--- src/rtl/signmag_addsub_pipe_pkg.sv ---
//==============================================================================
// Module   : signmag_pkg
// Purpose  : Shared op encodings and stage-1 payload type for signmag_addsub_pipe.
// Revision : 1.0 - initial release
//==============================================================================
`default_nettype none

package signmag_pkg;

    localparam logic OP_ADD = 1'b0;
    localparam logic OP_SUB = 1'b1;

    // Magnitude fields are sized for the widest supported W; users take the low W bits.
    localparam int MAG_W_MAX = 64;

    typedef struct packed {
        logic [MAG_W_MAX-1:0] big_mag;
        logic [MAG_W_MAX-1:0] small_mag;
        logic                 big_sign;
        logic                 eff_sub;
    } stage1_t;

endpackage

`default_nettype wire

--- src/rtl/signmag_addsub_pipe_if.sv ---
//==============================================================================
// Module   : signmag_addsub_pipe_if
// Purpose  : Operand/result valid-ready bundle for the sign-magnitude adder.
// Revision : 1.0 - initial release
//==============================================================================
`default_nettype none

interface signmag_addsub_pipe_if #(
    parameter int W = 25
);
    localparam int LZC_W = $clog2(W + 1);

    logic             in_valid;
    logic             in_ready;
    logic             a_sign;
    logic [W-1:0]     a_mag;
    logic             b_sign;
    logic [W-1:0]     b_mag;
    logic             op;
    logic             out_valid;
    logic             out_ready;
    logic             res_sign;
    logic [W-1:0]     res_mag;
    logic             res_carry;
    logic             res_zero;
    logic [LZC_W-1:0] res_lzc;

    modport master (
        output in_valid, a_sign, a_mag, b_sign, b_mag, op, out_ready,
        input  in_ready, out_valid, res_sign, res_mag, res_carry, res_zero, res_lzc
    );

    modport slave (
        input  in_valid, a_sign, a_mag, b_sign, b_mag, op, out_ready,
        output in_ready, out_valid, res_sign, res_mag, res_carry, res_zero, res_lzc
    );

endinterface

`default_nettype wire

--- src/rtl/signmag_addsub_pipe_lzc.sv ---
//==============================================================================
// Module   : lzc_count
// Purpose  : Priority leading-zero counter; returns N when the input is all zero.
// Revision : 1.0 - initial release
//==============================================================================
`default_nettype none

module lzc_count #(
    parameter int N = 26
) (
    input  wire [N-1:0]               value,
    output logic [$clog2(N+1)-1:0]    count
);
    localparam int CNT_W = $clog2(N + 1);

    // Scanning upward lets the highest set bit win.
    always_comb begin
        count = CNT_W'(N);
        for (int i = 0; i < N; i++) begin
            if (value[i]) begin
                count = CNT_W'(N - 1 - i);
            end
        end
    end

endmodule

`default_nettype wire

--- src/rtl/signmag_addsub_pipe.sv ---
//==============================================================================
// Module   : signmag_addsub_pipe
// Purpose  : Two-stage sign-magnitude add/sub with valid/ready flow control.
//            Define SMAS_LZC_EN to register a leading-zero count with the result.
// Revision : 1.0 - initial release
//==============================================================================
`default_nettype none

module signmag_addsub_pipe
    import signmag_pkg::*;
#(
    parameter int W = 25
) (
    input wire                   clk,
    input wire                   rst_n,
    signmag_addsub_pipe_if.slave bus
);
    localparam int LZC_W = $clog2(W + 1);

    logic         w_stall;
    logic         w_b_eff_sign;
    logic         w_eff_sub;
    logic         w_swap;
    stage1_t      w_s1_next;

    logic         r_s1_valid;
    stage1_t      r_s1;

    logic [W-1:0] w_big;
    logic [W-1:0] w_small;
    logic [W:0]   w_sum;
    logic [W-1:0] w_diff;
    logic [W:0]   w_wide;
    logic         w_zero;
    logic         w_sign;

    logic         r_out_valid;
    logic         r_res_sign;
    logic [W-1:0] r_res_mag;
    logic         r_res_carry;
    logic         r_res_zero;

    assign w_stall      = r_out_valid & ~bus.out_ready;
    assign bus.in_ready = ~w_stall;

    // Order operands so stage 2 only ever subtracts the smaller magnitude.
    assign w_b_eff_sign = bus.b_sign ^ bus.op;
    assign w_eff_sub    = bus.a_sign ^ w_b_eff_sign;
    assign w_swap       = bus.b_mag > bus.a_mag;

    always_comb begin
        w_s1_next                    = '0;
        w_s1_next.big_mag[W-1:0]     = w_swap ? bus.b_mag : bus.a_mag;
        w_s1_next.small_mag[W-1:0]   = w_swap ? bus.a_mag : bus.b_mag;
        w_s1_next.big_sign           = w_swap ? w_b_eff_sign : bus.a_sign;
        w_s1_next.eff_sub            = w_eff_sub;
    end

    generate
        if (W < MAG_W_MAX) begin : g_pad
            wire pad_unused = |{r_s1.big_mag[MAG_W_MAX-1:W], r_s1.small_mag[MAG_W_MAX-1:W]};
        end
    endgenerate

    assign w_big   = r_s1.big_mag[W-1:0];
    assign w_small = r_s1.small_mag[W-1:0];
    assign w_sum   = {1'b0, w_big} + {1'b0, w_small};
    assign w_diff  = w_big - w_small;
    assign w_wide  = r_s1.eff_sub ? {1'b0, w_diff} : w_sum;
    // A carried-out sum with zero low bits is not a zero result.
    assign w_zero  = (w_wide == '0);
    assign w_sign  = r_s1.big_sign & ~w_zero;

    always_ff @(posedge clk or negedge rst_n) begin
        if (!rst_n) begin
            r_s1_valid  <= 1'b0;
            r_s1        <= '0;
            r_out_valid <= 1'b0;
            r_res_sign  <= 1'b0;
            r_res_mag   <= '0;
            r_res_carry <= 1'b0;
            r_res_zero  <= 1'b0;
        end else if (!w_stall) begin
            r_s1_valid  <= bus.in_valid;
            if (bus.in_valid) begin
                r_s1 <= w_s1_next;
            end
            r_out_valid <= r_s1_valid;
            if (r_s1_valid) begin
                r_res_sign  <= w_sign;
                r_res_mag   <= w_wide[W-1:0];
                r_res_carry <= w_wide[W];
                r_res_zero  <= w_zero;
            end
        end
    end

    assign bus.out_valid = r_out_valid;
    assign bus.res_sign  = r_res_sign;
    assign bus.res_mag   = r_res_mag;
    assign bus.res_carry = r_res_carry;
    assign bus.res_zero  = r_res_zero;

`ifdef SMAS_LZC_EN
    logic [LZC_W-1:0] w_lzc;
    logic [LZC_W-1:0] r_lzc;

    lzc_count #(
        .N (W + 1)
    ) u_lzc (
        .value (w_wide),
        .count (w_lzc)
    );

    always_ff @(posedge clk or negedge rst_n) begin
        if (!rst_n) begin
            r_lzc <= '0;
        end else if (!w_stall && r_s1_valid) begin
            r_lzc <= w_lzc;
        end
    end

    assign bus.res_lzc = r_lzc;
`else
    assign bus.res_lzc = '0;
`endif

endmodule

`default_nettype wire

--- src/flat_wrapper.sv ---
// flat-port wrapper written by rule: the top's interface ports become plain ports
module signmag_addsub_pipe_flat import signmag_pkg::*;
#(
    parameter int W = 25
)
  (clk, rst_n, bus_in_valid, bus_a_sign, bus_a_mag, bus_b_sign, bus_b_mag, bus_op, bus_out_ready, bus_in_ready, bus_out_valid, bus_res_sign, bus_res_mag, bus_res_carry, bus_res_zero, bus_res_lzc);
  signmag_addsub_pipe_if #(.W(W)) bus_i ();
  input wire clk;
  input wire rst_n;
  input wire logic [$bits(bus_i.in_valid)-1:0] bus_in_valid;
  input wire logic [$bits(bus_i.a_sign)-1:0] bus_a_sign;
  input wire logic [$bits(bus_i.a_mag)-1:0] bus_a_mag;
  input wire logic [$bits(bus_i.b_sign)-1:0] bus_b_sign;
  input wire logic [$bits(bus_i.b_mag)-1:0] bus_b_mag;
  input wire logic [$bits(bus_i.op)-1:0] bus_op;
  input wire logic [$bits(bus_i.out_ready)-1:0] bus_out_ready;
  output wire logic [$bits(bus_i.in_ready)-1:0] bus_in_ready;
  output wire logic [$bits(bus_i.out_valid)-1:0] bus_out_valid;
  output wire logic [$bits(bus_i.res_sign)-1:0] bus_res_sign;
  output wire logic [$bits(bus_i.res_mag)-1:0] bus_res_mag;
  output wire logic [$bits(bus_i.res_carry)-1:0] bus_res_carry;
  output wire logic [$bits(bus_i.res_zero)-1:0] bus_res_zero;
  output wire logic [$bits(bus_i.res_lzc)-1:0] bus_res_lzc;
  assign bus_i.in_valid = bus_in_valid;
  assign bus_i.a_sign = bus_a_sign;
  assign bus_i.a_mag = bus_a_mag;
  assign bus_i.b_sign = bus_b_sign;
  assign bus_i.b_mag = bus_b_mag;
  assign bus_i.op = bus_op;
  assign bus_i.out_ready = bus_out_ready;
  assign bus_in_ready = bus_i.in_ready;
  assign bus_out_valid = bus_i.out_valid;
  assign bus_res_sign = bus_i.res_sign;
  assign bus_res_mag = bus_i.res_mag;
  assign bus_res_carry = bus_i.res_carry;
  assign bus_res_zero = bus_i.res_zero;
  assign bus_res_lzc = bus_i.res_lzc;
  signmag_addsub_pipe #(.W(W)) u_core (.clk(clk), .rst_n(rst_n), .bus(bus_i));
endmodule
--- config.mk ---
export PLATFORM = ihp-sg13g2
export DESIGN_NAME = signmag_addsub_pipe_flat
export DESIGN_NICKNAME = d
export VERILOG_FILES = /design/src/rtl/signmag_addsub_pipe_pkg.sv /design/src/rtl/signmag_addsub_pipe_if.sv /design/src/rtl/signmag_addsub_pipe_lzc.sv /design/src/rtl/signmag_addsub_pipe.sv /design/src/flat_wrapper.sv
export SDC_FILE = /design/constraint.sdc
export NUM_CORES = 1
export LEC_CHECK = 0
export ABC_AREA = 1
export BUFFER_PORTS_ARGS = -buffer_cell sg13g2_buf_2
export CORE_ASPECT_RATIO = 0.9
export CORE_UTILIZATION = 59
export DETAILED_ROUTE_END_ITERATION = 6
export HOLD_SLACK_MARGIN = 0.12
export PLACE_DENSITY = 0.83
export SETUP_SLACK_MARGIN = 0.3
export SLEW_MARGIN = 20
export SYNTH_ARGS = -nofsm -noshare
export SYNTH_HDL_FRONTEND = slang
export SYNTH_SLANG_ARGS = --single-unit
--- constraint.sdc ---
create_clock -name clk -period 2.6 [get_ports clk]
set_input_delay 0 -clock clk [delete_from_list [all_inputs] [get_ports clk]]
set_output_delay 0 -clock clk [all_outputs]
set_load 0.02 [all_outputs]
==> summary.md, run 1 <==
| Metric | Value |
|---|---|
| Status | finished, violations left |
| Failing checks | fanout limit, setup timing |
| Leak | 339 nW |
| Dpl cell area | 11800 um2 |
| Worst setup path class | reg2reg |
| Synth Register Bits | 82 |
| DIE AREA | 28800 um2 |
| Worst-Margin Slew | 0.229 ns |
| DRC Markers | 0 |
| Drt first-iter violations | 604 |
| Layout Nets | 1194 |
| FF-to-FF path depth | 27 |
| TritonCTS Buffers | 17 |
| FILL cells | 679 |
| Synth warn | 1 |
| I/O pins | 92 |
| Mean post-synth cell area | 12.2 um2 |
| GRT Overall Usage | 12.4% |
| Slew Limit Headroom | 90.9% |
| Num rows | 33 |
| Die Span Y | 163 um |
| Largest net degree at the start of global routing | 17 |
| Inst Count DP | 1006 |
| Slew Viols, Final | 0 |
| CTS Root Cell | buf_8 |
| PortBufs | 86 |
| RSZ-0062 raised after global routing | true |
| Pwr Density | 402 nW/um2 |
| Period Utilization, post-route | 105% |
| Share of cells above drive strength 1 | 17.0% |
| Hold Crit Class | reg2reg |
| CTS clk-pin slew, worst paths | 0.03 ns |
| Max-cap viol count | 0 |
| Max-fanout violation count | 1 |
| Final setup skew | 0.00433 ns |
| Tmin final | 2.73 ns |
| Max incr delay on CP | 0.21 ns |
| Wire per inst | 23.1 um |
| CTS Buffer Depth | 2 |
| DP Worst Slack | -0.0641 ns |
| Worst EP required | 2.78 ns |
| Post-synth cell types | 33 |
| Final hold slack | 0.302 ns |
| Dpl hpwl | 17900 um |
| Syn Std Cell Area | 10700 um2 |
| CP max-delay cell | dfrbpq_2 |
| ANT cells | 0 |
| Fin cells | 1150 |
| Area growth syn-to-layout | 33.0% |
| Finished layout cell area | 14200 um2 |
| Post-DRT Antenna Nets | 0 |
| CP startpoint kind | flop |
| Hold path depth | 2 |
| CTS tree | built |
| H-Tree Depth | 4 |
| Setup WS post-layout | -0.131 ns |
| Vias/cell | 6.02 |
| CTS Sinks | 82 |
| Arrival time worst endpoint | 2.91 ns |
| Crit Path Max Fanout | 3 |
| Clk Latency, worst-skew pair | 0.29 ns |
| Die Wd | 177 um |
| Peak VDD IR | 0.00819 V |
| Remaining Overflow, GRT | 0 |
| Initial core utilization | 60.6% |
| Final Wtd Congestion | 0.547 |
| Final TNS setup | -0.420 ns |
| Fmax | 0.366 GHz |
| Initial antenna violation count | 0 |
| Crit path capture type | flop |
| Vias in the first global route | 6526 |
| Final wirelength | 26500 um |
| Vias post-DR | 6926 |
| Sequential fraction of the synthesis area | 37.5% |
| # setup viols final | 4 |
| First-pass GRT wire length | 41500 um |
| Core area | 17700 um2 |
| Syn Inst Count | 876 |
| Fin. Hold Viols | 0 |
| Router iterations before antenna repair | 4 |
| Tapcells | 0 |
[layout make-up]
type                    count  area, um2  area share, %
tie cells                   5       36.3          0.255
inverters                 137        767           5.39
repair buffers            272       2770           19.4
flip-flops and latches     82       4020           28.3
multi-input cells         622       5810           40.8
clock buffers              18        757           5.31
clock inverters            14       76.2          0.535
[critical path: cells and delay by family, from the launching register on]
kind	cells	cell delay [ns]
and+or+nand+nor	17	1.38
DFF	1	0.21
AOI/OAI and AO/OA	6	0.65
xor gates and xnor gates	1	0.13
buffers and inverters	3	0.26
[cells in the final DEF, fill, tap and decap left out, drive strengths merged]
master and count:
tielo 5, nand3b 2, and2 1, nand2b 17, buf 222, a22oi 12
nor3 7, dfrbpq 82, inv 151, or2 2, nor4 2, mux2 15
dlygate4sd3 68, nor2 135, xor2 5, and3 1, nand3 29, a221oi 2
a21oi 96, nand2 136, xnor2 21, nor2b 4, o21ai 132, nand4 3
[layer usage]
layer   vias up  track usage, %  routed length (um)
Metal1     3418               -                   -
Metal2     3141            32.3               13600
Metal3      367            18.4               11100
Metal4        0           0.347                1930
Metal5        -               0                   0
[power breakdown]
group | internal [mW] | total (mW) | switching, mW
Sequential | 2.17 | 2.31 | 0.142
Combinational | 0.827 | 2.02 | 1.20
Clock | 0.941 | 1.39 | 0.450
Total | 3.94 | 5.73 | 1.79
[synth_stat cells]
master / instances / share of area [%]
inv_2: 2 / 0.14
mux2_1: 15 / 2.5
buf_2: 1 / 0.085
nand3b_1: 2 / 0.24
buf_4: 1 / 0.14
nand2_2: 35 / 3.6
nor2_2: 4 / 0.41
xnor2_1: 21 / 2.8
nor3_2: 1 / 0.15
dfrbpq_1: 82 / 38
nor2b_1: 4 / 0.34
and2_1: 1 / 0.085
xor2_1: 5 / 0.68
nand4_1: 3 / 0.31
nor4_1: 2 / 0.20
o21ai_1: 132 / 11
tielo: 1 / 0.068
nor3_1: 6 / 0.51
nand2b_2: 2 / 0.27
a21oi_2: 3 / 0.41
a21oi_1: 93 / 7.9
and3_1: 1 / 0.12
inv_1: 133 / 6.8
nor2_1: 131 / 8.9
buf_1: 32 / 2.2
a22oi_1: 12 / 1.2
nand2b_1: 15 / 1.3
nand3_1: 29 / 2.5
nand2_1: 101 / 6.8
a221oi_1: 2 / 0.27
or2_1: 2 / 0.17
inv_8: 1 / 0.17
inv_4: 1 / 0.10
[what timing repair did]
action	4_1_cts	5_1_grt
gates resized for setup	17	23
setup buffers	26	18
endpoints found under the hold margin	60	0
hold buffers	68	0
pin swaps	18	27
endpoints found under the setup margin	9	33
gates cloned	0	0
[state kept, by name, indices dropped and copies added (netlist names)]
signal,count
u_core.bus.res_zero,1
u_core.bus.res_carry,1
u_core.bus.res_sign,1
u_core.r_s1_valid,1
u_core.bus.out_valid,1
u_core.r_s1,52
u_core.bus.res_mag,25
[through the flow]
step | power [mW] | utilization [%]
4_1_cts | 5.57 | 79.3
5_1_grt | 6.02 | 80.6
6_report | 5.73 | 80.6
3_5_place_dp | 4.01 | 66.9
3_3_place_gp | 3.97 | 66.9
2_1_floorplan | 3.47 | -
[worst paths after layout]
check,from,to,slack [ns]
max in group asynchronous,rst_n,u_core.bus.res_mag[16],1.53
worst min register to register,u_core.bus.res_mag[18],u_core.bus.res_mag[18],0.30
worst min-delay path,u_core.bus.res_mag[18],u_core.bus.res_mag[18],0.30
worst max-delay path,u_core.r_s1[3],u_core.bus.res_sign,-0.13
worst max register to register,u_core.r_s1[3],u_core.bus.res_sign,-0.13
min in group asynchronous,rst_n,u_core.r_s1[8],0.32
[cells by family (layout without fill, tap and decap cells)]
| family | Yosys count | count (layout) | share of synthesized area [%] |
|---|---|---|---|
| AOI/OAI and AO/OA | 242 | 242 | 21.0 |
| xor gates and xnor gates | 26 | 26 | 3.53 |
| buffers and inverters | 171 | 441 | 9.56 |
| DFF | 82 | 82 | 37.5 |
| muxes | 15 | 15 | 2.54 |
| other | 1 | 5 | 0.0678 |
| and+or+nand+nor | 339 | 339 | 25.8 |
Note: power is estimated with default switching activity, not from simulation.
==> run 2, diff against run 1 <==
==> constraint.sdc (replaced) <==
create_clock -name clk -period 2.6 [get_ports clk]
set_input_delay 0.26 -clock clk [delete_from_list [all_inputs] [get_ports clk]]
set_output_delay 0.26 -clock clk [all_outputs]
set_load 0.02 [all_outputs]
==> summary.md, run 2 (synthesis gave the netlist of run 1 again) <==
| Metric | Value |
|---|---|
| Sequential cell area | 4020 um2 (unchanged) |
| Post-DRT Antenna Nets | 0 (unchanged) |
| Period Utilization, post-route | 106% (+1.1 points) |
| Final wirelength | 24000 um (-9.5%) |
| FF-to-FF path depth | 27 (unchanged) |
| Tot Pwr | 5.62 mW (-1.8%) |
| Crit Path Max Fanout | 3 (unchanged) |
| Flop2flop setup slack | -0.16 ns (-0.03 ns) |
| Dpl cell area | 11800 um2 (about the same) |
| Initial antenna violation count | 0 (unchanged) |
| Metal3 wire len | 10700 um (-3.1%) |
| DP Worst Slack | -0.130 ns (-0.0662 ns) |
| Die Span Y | 163 um (unchanged) |
| Combinational cell fraction of total power | 34.3% (-1.0 points) |
| Vias in the first global route | 6084 (-6.8%) |
| Fin. Hold Viols | 0 (unchanged) |
| Slew Limit Headroom | 89.9% (-0.94 points) |
| Worst EP required | 2.78 ns (about the same) |
| Crit path capture type | flop |
| RSZ-0062 raised after global routing | true |
| H-Tree Depth | 4 (unchanged) |
| CTS tree | built |
| Leak | 362 nW (+6.6%) |
| CP startpoint kind | flop |
| Commonest non-fill, non-tap cells in the layout | inv_1, o21ai_1, nor2_1 |
| Max reg flops | 52 (unchanged) |
| Layout Nets | 1119 (-6.3%) |
| Worst Setup SP | u_core.r_s1[3] |
| Clk Latency, worst-skew pair | 0.30 ns (about the same) |
| Die Wd | 177 um (unchanged) |
| TritonCTS Buffers | 17 (unchanged) |
| ANT cells | 0 (unchanged) |
| Biggest register | u_core.r_s1 |
| Slew Viols, Final | 0 (unchanged) |
| Final setup skew | 0.00763 ns (+0.00329 ns) |
| Setup WS post-layout | -0.160 ns (-0.0289 ns) |
| FILL cells | 884 (+30%) |
| Router iterations before antenna repair | 5 (+1) |
| Worst R2R Start | u_core.r_s1[3] |
| Crit path to | u_core.bus.res_sign |
| Sequential Power Share | 41.0% (+0.6 points) |
| # setup viols final | 6 (+2) |
| Fmax | 0.362 GHz (-1.0%) |
| Tmin final | 2.76 ns (+0.0289 ns) |
| R2R Path End | u_core.bus.res_sign |
| Max-cap viol count | 0 (unchanged) |
| Remaining Overflow, GRT | 0 (unchanged) |
| Worst setup path class | reg2reg |
| Vias post-DR | 6357 (-8.2%) |
| Finished layout cell area | 13100 um2 (-8.1%) |
| Core area | 17700 um2 (unchanged) |
| Arrival time worst endpoint | 2.94 ns (+0.03 ns) |
| Max-fanout violation count | 1 (unchanged) |
| Dpl hpwl | 17900 um (+0.40%) |
| Pwr Density | 430 nW/um2 (+6.8%) |
| First-pass GRT wire length | 37300 um (-10%) |
| Clock share of power | 24.6% (+0.3 points) |
| Vias/cell | 5.91 (-1.8%) |
| Hold Crit Class | in2reg |
| CTS Root Cell | buf_8 |
| Commonest non-fill, non-tap cell in the layout | inv_1 |
| CTS Buffer Depth | 2 (unchanged) |
| Wl on Metal2 | 12300 um (-9.2%) |
| Worst-Margin Slew | 0.253 ns (+0.0237 ns) |
| Final Wtd Congestion | 0.543 (-0.71%) |
| Internal power | 3.87 mW (-1.6%) |
| Wire per inst | 22.3 um (-3.2%) |
| Peak VDD IR | 0.00717 V (-12%) |
| Num rows | 33 (unchanged) |
| Area of the multi-input gates | 5830 um2 (+0.41%) |
| DIE AREA | 28800 um2 (unchanged) |
| Area growth syn-to-layout | 22.3% |
| PortBufs | 86 (unchanged) |
| Failing checks | fanout limit, setup timing |
| CTS clk-pin slew, worst paths | 0.03 ns (about the same) |
| Status | finished, violations left |
| Share of cells above drive strength 1 | 18.8% (+1.8 points) |
| Tapcells | 0 (unchanged) |
| Largest net degree at the start of global routing | 17 (unchanged) |
| I/O pins | 92 (unchanged) |
| DRC Markers | 0 (unchanged) |
| CTS Sinks | 82 (unchanged) |
| Drt first-iter violations | 441 (-27%) |
| Sw frac | 31.1% (-0.14 points) |
| Metal4 wire len | 995 um (-48%) |
| Sw power | 1.75 mW (-2.2%) |
| Hold-fix buffers, CTS | 0 (-100%) |
| GRT Overall Usage | 11.1% (-1.2 points) |
| Initial core utilization | 60.6% (unchanged) |
[run 2: metal layers]
metal	share of wire (%)	vias to the layer above	global-route usage (%)
Metal3	45	192	18.0
Metal1	-	3268	-
Metal4	4.1	0	0.0631
Metal5	0	-	0
Metal2	51	2897	27.4
[run 2: power groups by stage]
stage	registers (mW)	clock network (mW)	logic (mW)
final	2.31	1.38	1.93
after floorplan	2.41	0	1.06
after global routing	2.34	1.45	2.13
after CTS	2.31	1.40	1.79
after detailed placement	2.32	0	1.69
after global placement	2.31	0	1.65
[run 2: metrics by stage]
step | setup TNS, ns | std cells | hold slack (ns) | util [%]
final | -0.465 | 1075 | 0.165 | 74.1
after global routing | -2.16 | 1075 | 0.152 | 74.1
after CTS | -0.173 | 1057 | 0.149 | 72.9
after detailed placement | -0.249 | 1007 | 0.285 | 66.9
after global placement | -0.0410 | 1007 | 0.284 | 66.9
after floorplan | 0 | 880 | 0.276 | -
[run 2: worst max-delay path, stage by stage, from the launching register on]
cell and delay [ns]:
dfrbpq_2 0.21, inv_8 0.03, nor2_2 0.02, o21ai_1 0.13
a21oi_2 0.09, o21ai_1 0.12, buf_2 0.13, o21ai_1 0.09
o21ai_1 0.16, nand3_1 0.14, a21oi_2 0.09, nor2_1 0.07
a21oi_2 0.09, xnor2_1 0.13, nor4_2 0.17, nand2b_1 0.10
nor2_2 0.07, nand2_1 0.06, nor2_1 0.06, nand2_1 0.07
nor2_2 0.06, nand3_1 0.11, nor2_1 0.08, nand3_1 0.10
nor3_2 0.10, nand2_1 0.08, nand2_2 0.04, nand2_2 0.03
[run 2: worst min-delay path by stage]
stage | startpoint | end | slack [ns] | depth (start not counted)
5_1_grt | bus_b_mag[24] | u_core.r_s1[26] | 0.15 | 3
4_1_cts | bus_b_mag[24] | u_core.r_s1[26] | 0.15 | 3
6_report | bus_b_mag[24] | u_core.r_s1[26] | 0.17 | 3
3_5_place_dp | u_core.bus.res_zero | u_core.bus.res_zero | 0.29 | 2
3_3_place_gp | u_core.bus.res_zero | u_core.bus.res_zero | 0.28 | 2
2_1_floorplan | u_core.r_s1[90] | u_core.r_s1[90] | 0.28 | 2
[run 2: area by class of cell]
cell class                 instances  area share (%)
clock inverter                    14           0.582
timing repair buffer             197            12.2
inverter                         137            5.86
clock buffer                      18            5.78
multi-input combinational        622            44.6
sequential                        82            30.7
tie                                5           0.277
[run 2: repair_timing]
item / CTS / global route
setup buffers: 18 / 18
resized for setup: 22 / 23
pin swaps: 21 / 15
setup endpoints to repair: 9 / 13
==> run 3, diff against run 2 <==
--- a/config.mk
+++ b/config.mk
@@ -5,10 +5,10 @@
 export SDC_FILE = /design/constraint.sdc
 export NUM_CORES = 1
 export LEC_CHECK = 0
-export ABC_AREA = 1
+export ABC_AREA = 0
 export BUFFER_PORTS_ARGS = -buffer_cell sg13g2_buf_2
 export CORE_ASPECT_RATIO = 0.9
-export CORE_UTILIZATION = 59
+export CORE_UTILIZATION = 61
 export DETAILED_ROUTE_END_ITERATION = 6
 export HOLD_SLACK_MARGIN = 0.12
 export PLACE_DENSITY = 0.83
==> summary.md, run 3 <==
| Metric | Value |
|---|---|
| Fin util | 71.0% (-3.1 points) |
| DRC Markers | 0 (unchanged) |
| Post-DRT Antenna Nets | 0 (unchanged) |
| CTS Buffer Depth | 2 (unchanged) |
| Slew Viols, Final | 0 (unchanged) |
| # setup viols final | 0 (-6) |
| Failing checks | fanout limit |
| Worst R2R Start | u_core.r_s1[12] |
| Sequential Power Share | 37.7% (-3.3 points) |
| Crit path to | u_core.bus.res_zero |
| DIE AREA | 33600 um2 (+17%) |
| Hold-fix buffers, CTS | 0 (unchanged) |
| H-Tree Depth | 4 (unchanged) |
| Largest net degree at the start of global routing | 17 (unchanged) |
| Final Wtd Congestion | 0.522 (-3.9%) |
| Router iterations before antenna repair | 5 (unchanged) |
| Die Span Y | 176 um (+7.9%) |
| Share of cells above drive strength 1 | 14.0% (-4.8 points) |
| ANT cells | 0 (unchanged) |
| FF-to-FF path depth | 11 (-59%) |
| Vias post-DR | 7127 (+12%) |
| Biggest register | u_core.r_s1 |
| Die Wd | 191 um (+8.1%) |
| CTS tree | built |
| Commonest non-fill, non-tap cell in the layout | mux2_1 |
| Post-synth cell types | 41 (+24%) |
| Drt first-iter violations | 450 (+2.0%) |
| Largest area contributor in the netlist | dfrbpq_1 |
| Fin. Hold Viols | 0 (unchanged) |
| DP Worst Slack | 0.341 ns (+0.471 ns) |
| Sw frac | 33.4% (+2.3 points) |
| RSZ-0062 raised after global routing | false |
| Sw power | 2.18 mW (+25%) |
| Hold Crit Class | in2reg |
| Metal3 wire len | 13400 um (+25%) |
| Arrival time worst endpoint | 2.36 ns (-0.58 ns) |
| Tapcells | 0 (unchanged) |
| Vias/cell | 6.52 (+10%) |
| Period Utilization, post-route | 83.5% (-23 points) |
| Tot Pwr | 6.53 mW (+16%) |
| Max-fanout violation count | 1 (unchanged) |
| Compound-cell area share of the yosys netlist | 15.4% (-5.5 points) |
| Top-count cell post-synth | mux2_1 |
| Synth Register Bits | 82 (unchanged) |
| Internal power | 4.35 mW (+12%) |
| Leak | 495 nW (+37%) |
| Status | finished, violations left |
| Max-cap viol count | 0 (unchanged) |
| Area growth syn-to-layout | 12.2% |
| Setup WS post-layout | 0.428 ns (+0.587 ns) |
| First-pass GRT wire length | 43800 um (+18%) |
| PortBufs | 86 (unchanged) |
| Crit-path leading delay family | simple AND/OR/NAND/NOR gates |
| Worst Setup SP | u_core.r_s1[12] |
| Max incr delay on CP | 0.24 ns (+0.03 ns) |
| Crit path capture type | flop |
| Final wirelength | 27900 um (+16%) |
| Pwr Density | 434 nW/um2 (+0.92%) |
| Synth top area cells | dfrbpq_1, mux2_1, o21ai_1 |
| Peak VDD IR | 0.00861 V (+20%) |
| Initial antenna violation count | 0 (unchanged) |
| Layout Nets | 1138 (+1.7%) |
| R2R Path End | u_core.bus.res_zero |
| Clk Latency, worst-skew pair | 0.30 ns (about the same) |
| Remaining Overflow, GRT | 0 (unchanged) |
| Mean post-synth cell area | 14.1 um2 (+16%) |
| Buf/Inv on CP | 0 (-2) |
| Tmin final | 2.17 ns (-0.587 ns) |
| Top cell type's share of synthesized area | 29.9% (-7.6 points) |
| Wl on Metal2 | 13000 um (+5.6%) |
| Flop2flop setup slack | 0.43 ns (+0.59 ns) |
| Worst path cell trace | nor2b_1 > nor2_1 > a22oi_1 > and4_1 > a21oi_1 > or2_1 > a221oi_1 > xnor2_1 > or4_1 > nor4_2 > a21o_1 |
| I/O pins | 92 (unchanged) |
| Final TNS setup | 0 ns (+0.465 ns) |
| Largest family of logic cells by synthesized area | simple AND/OR/NAND/NOR gates |
| Worst EP required | 2.79 ns (about the same) |
| Simple-gate share of the synthesized area | 26.6% (+0.75 points) |
| Post-synthesis xor/xnor area fraction | 5.08% (+1.6 points) |
| CTS clk-pin slew, worst paths | 0.03 ns (about the same) |
| Top post-synthesis cells by count | mux2_1, dfrbpq_1, o21ai_1, nand2_1, nor2_1 |
| Initial core utilization | 63.2% (+2.6 points) |
| Combinational cell fraction of total power | 41.2% (+6.9 points) |
| Crit Path Max Fanout | 6 (+3) |
| Worst-Margin Slew | 0.278 ns (+0.0253 ns) |
| Sequential fraction of the synthesis area | 29.9% (-7.6 points) |
| Fmax | 0.460 GHz (+27%) |
| CP max-delay cell | dfrbpq_1 |
| CTS Root Cell | buf_8 |
| Clock share of power | 21.1% (-3.5 points) |
| TritonCTS Buffers | 17 (unchanged) |
| CP startpoint kind | flop |
| Commonest non-fill, non-tap cells in the layout | mux2_1, buf_2, buf_1 |
| CP Depth | 11 (-59%) |
| Max reg flops | 52 (unchanged) |
| Syn Std Cell Area | 13400 um2 (+25%) |
| Mux contribution to synthesized area | 14.6% (+12 points) |
| Vias in the first global route | 7059 (+16%) |
| GRT Overall Usage | 10.9% (-0.19 points) |
| CTS Sinks | 82 (unchanged) |
| Syn Inst Count | 949 (+8.3%) |
| Core area | 21200 um2 (+20%) |
| Metal4 wire len | 1430 um (+44%) |
| Dpl hpwl | 21500 um (+20%) |
| Wire per inst | 25.5 um (+14%) |
| Main synth FF type | dfrbpq_1 |
| Slew Limit Headroom | 88.9% (-1.0 points) |
| Final setup skew | 0.0114 ns (+0.00379 ns) |
| Num rows | 36 (+9.1%) |
| Synth warn | 1 (unchanged) |
| Worst setup path class | reg2reg |
run 3: cell types whose count changed in the layout (fill, tap and decap cells not counted), sizes merged, moves of 19 or more:
| cell | before | now |
|---|---|---|
| inv | 151 | 46 |
| nor2 | 135 | 67 |
| a21o | 0 | 24 |
| and2 | 1 | 21 |
| a221oi | 2 | 22 |
| nand2 | 136 | 75 |
| mux2 | 15 | 108 |
| nor2b | 4 | 48 |
| nand4 | 3 | 22 |
| a21oi | 96 | 61 |
| nand2b | 17 | 43 |
| o21ai | 132 | 82 |
run 3: layout make-up:
type,instances,area (um2)
multi-input cells,749,8350
fillers,970,6160
flip-flops and latches,82,4030
repair buffers,194,1650
clock buffers,17,749
inverters,32,174
clock inverters,14,76.2
tie cells,5,36.3
run 3: cell families (layout without fill, tap and decap cells):
| logic type | Yosys count | after routing |
|---|---|---|
| AND/OR/NAND/NOR | 391 | 391 |
| AO/OA/AOI/OAI | 203 | 203 |
| other | 1 | 5 |
| multiplexers | 108 | 108 |
| XOR/XNOR | 47 | 47 |
| flip-flops | 82 | 82 |
| buffers and inverters | 117 | 257 |
run 3: worst min-delay path by stage:
stage / from / endpoint / slack, ns / cells after the start
global route: bus_b_mag[24] / u_core.r_s1[26] / 0.16 / 3
global placement: u_core.bus.res_mag[3] / u_core.bus.res_mag[3] / 0.27 / 2
finish: bus_b_mag[24] / u_core.r_s1[26] / 0.17 / 3
floorplan: u_core.r_s1_valid / u_core.bus.out_valid / 0.28 / 2
CTS: bus_b_mag[24] / u_core.r_s1[26] / 0.14 / 3
detailed placement: u_core.bus.res_mag[3] / u_core.bus.res_mag[3] / 0.28 / 2
run 3: power groups by stage:
| stage | Clock, mW | Sequential (mW) | Combinational [mW] |
|---|---|---|---|
| 4_1_cts | 1.39 | 2.46 | 2.51 |
| 3_3_place_gp | 0 | 2.45 | 2.45 |
| 5_1_grt | 1.45 | 2.51 | 2.95 |
| 2_1_floorplan | 0 | 2.43 | 1.97 |
| 3_5_place_dp | 0 | 2.47 | 2.49 |
| 6_report | 1.38 | 2.46 | 2.69 |
run 3: metal layers:
metal   vias up  GRT usage (%)  part of all wire (%)
Metal4       13          0.264                   5.1
Metal2     3209           24.9                    47
Metal5        -              0                  0.28
Metal3      260           19.0                    48
Metal1     3645              -                     -
run 3: what timing repair did:
| item | CTS | global route |
|---|---|---|
| setup buffers | 0 | 27 |
| setup endpoints to repair | 0 | 3 |
| gates resized for setup | 0 | 28 |
run 3: worst min-delay path, cell delays in order:
cell and delay, ns:
buf_2 0.07, nand2_1 0.05, o21ai_1 0.05
run 3: stage by stage:
stage	cell area [um2]	cells	hold WS [ns]
6_report	15100	1093	0.172
5_1_grt	15100	1093	0.165
4_1_cts	14700	1066	0.145
3_5_place_dp	13900	1035	0.275
3_3_place_gp	13900	1035	0.271
2_1_floorplan	13500	953	0.283
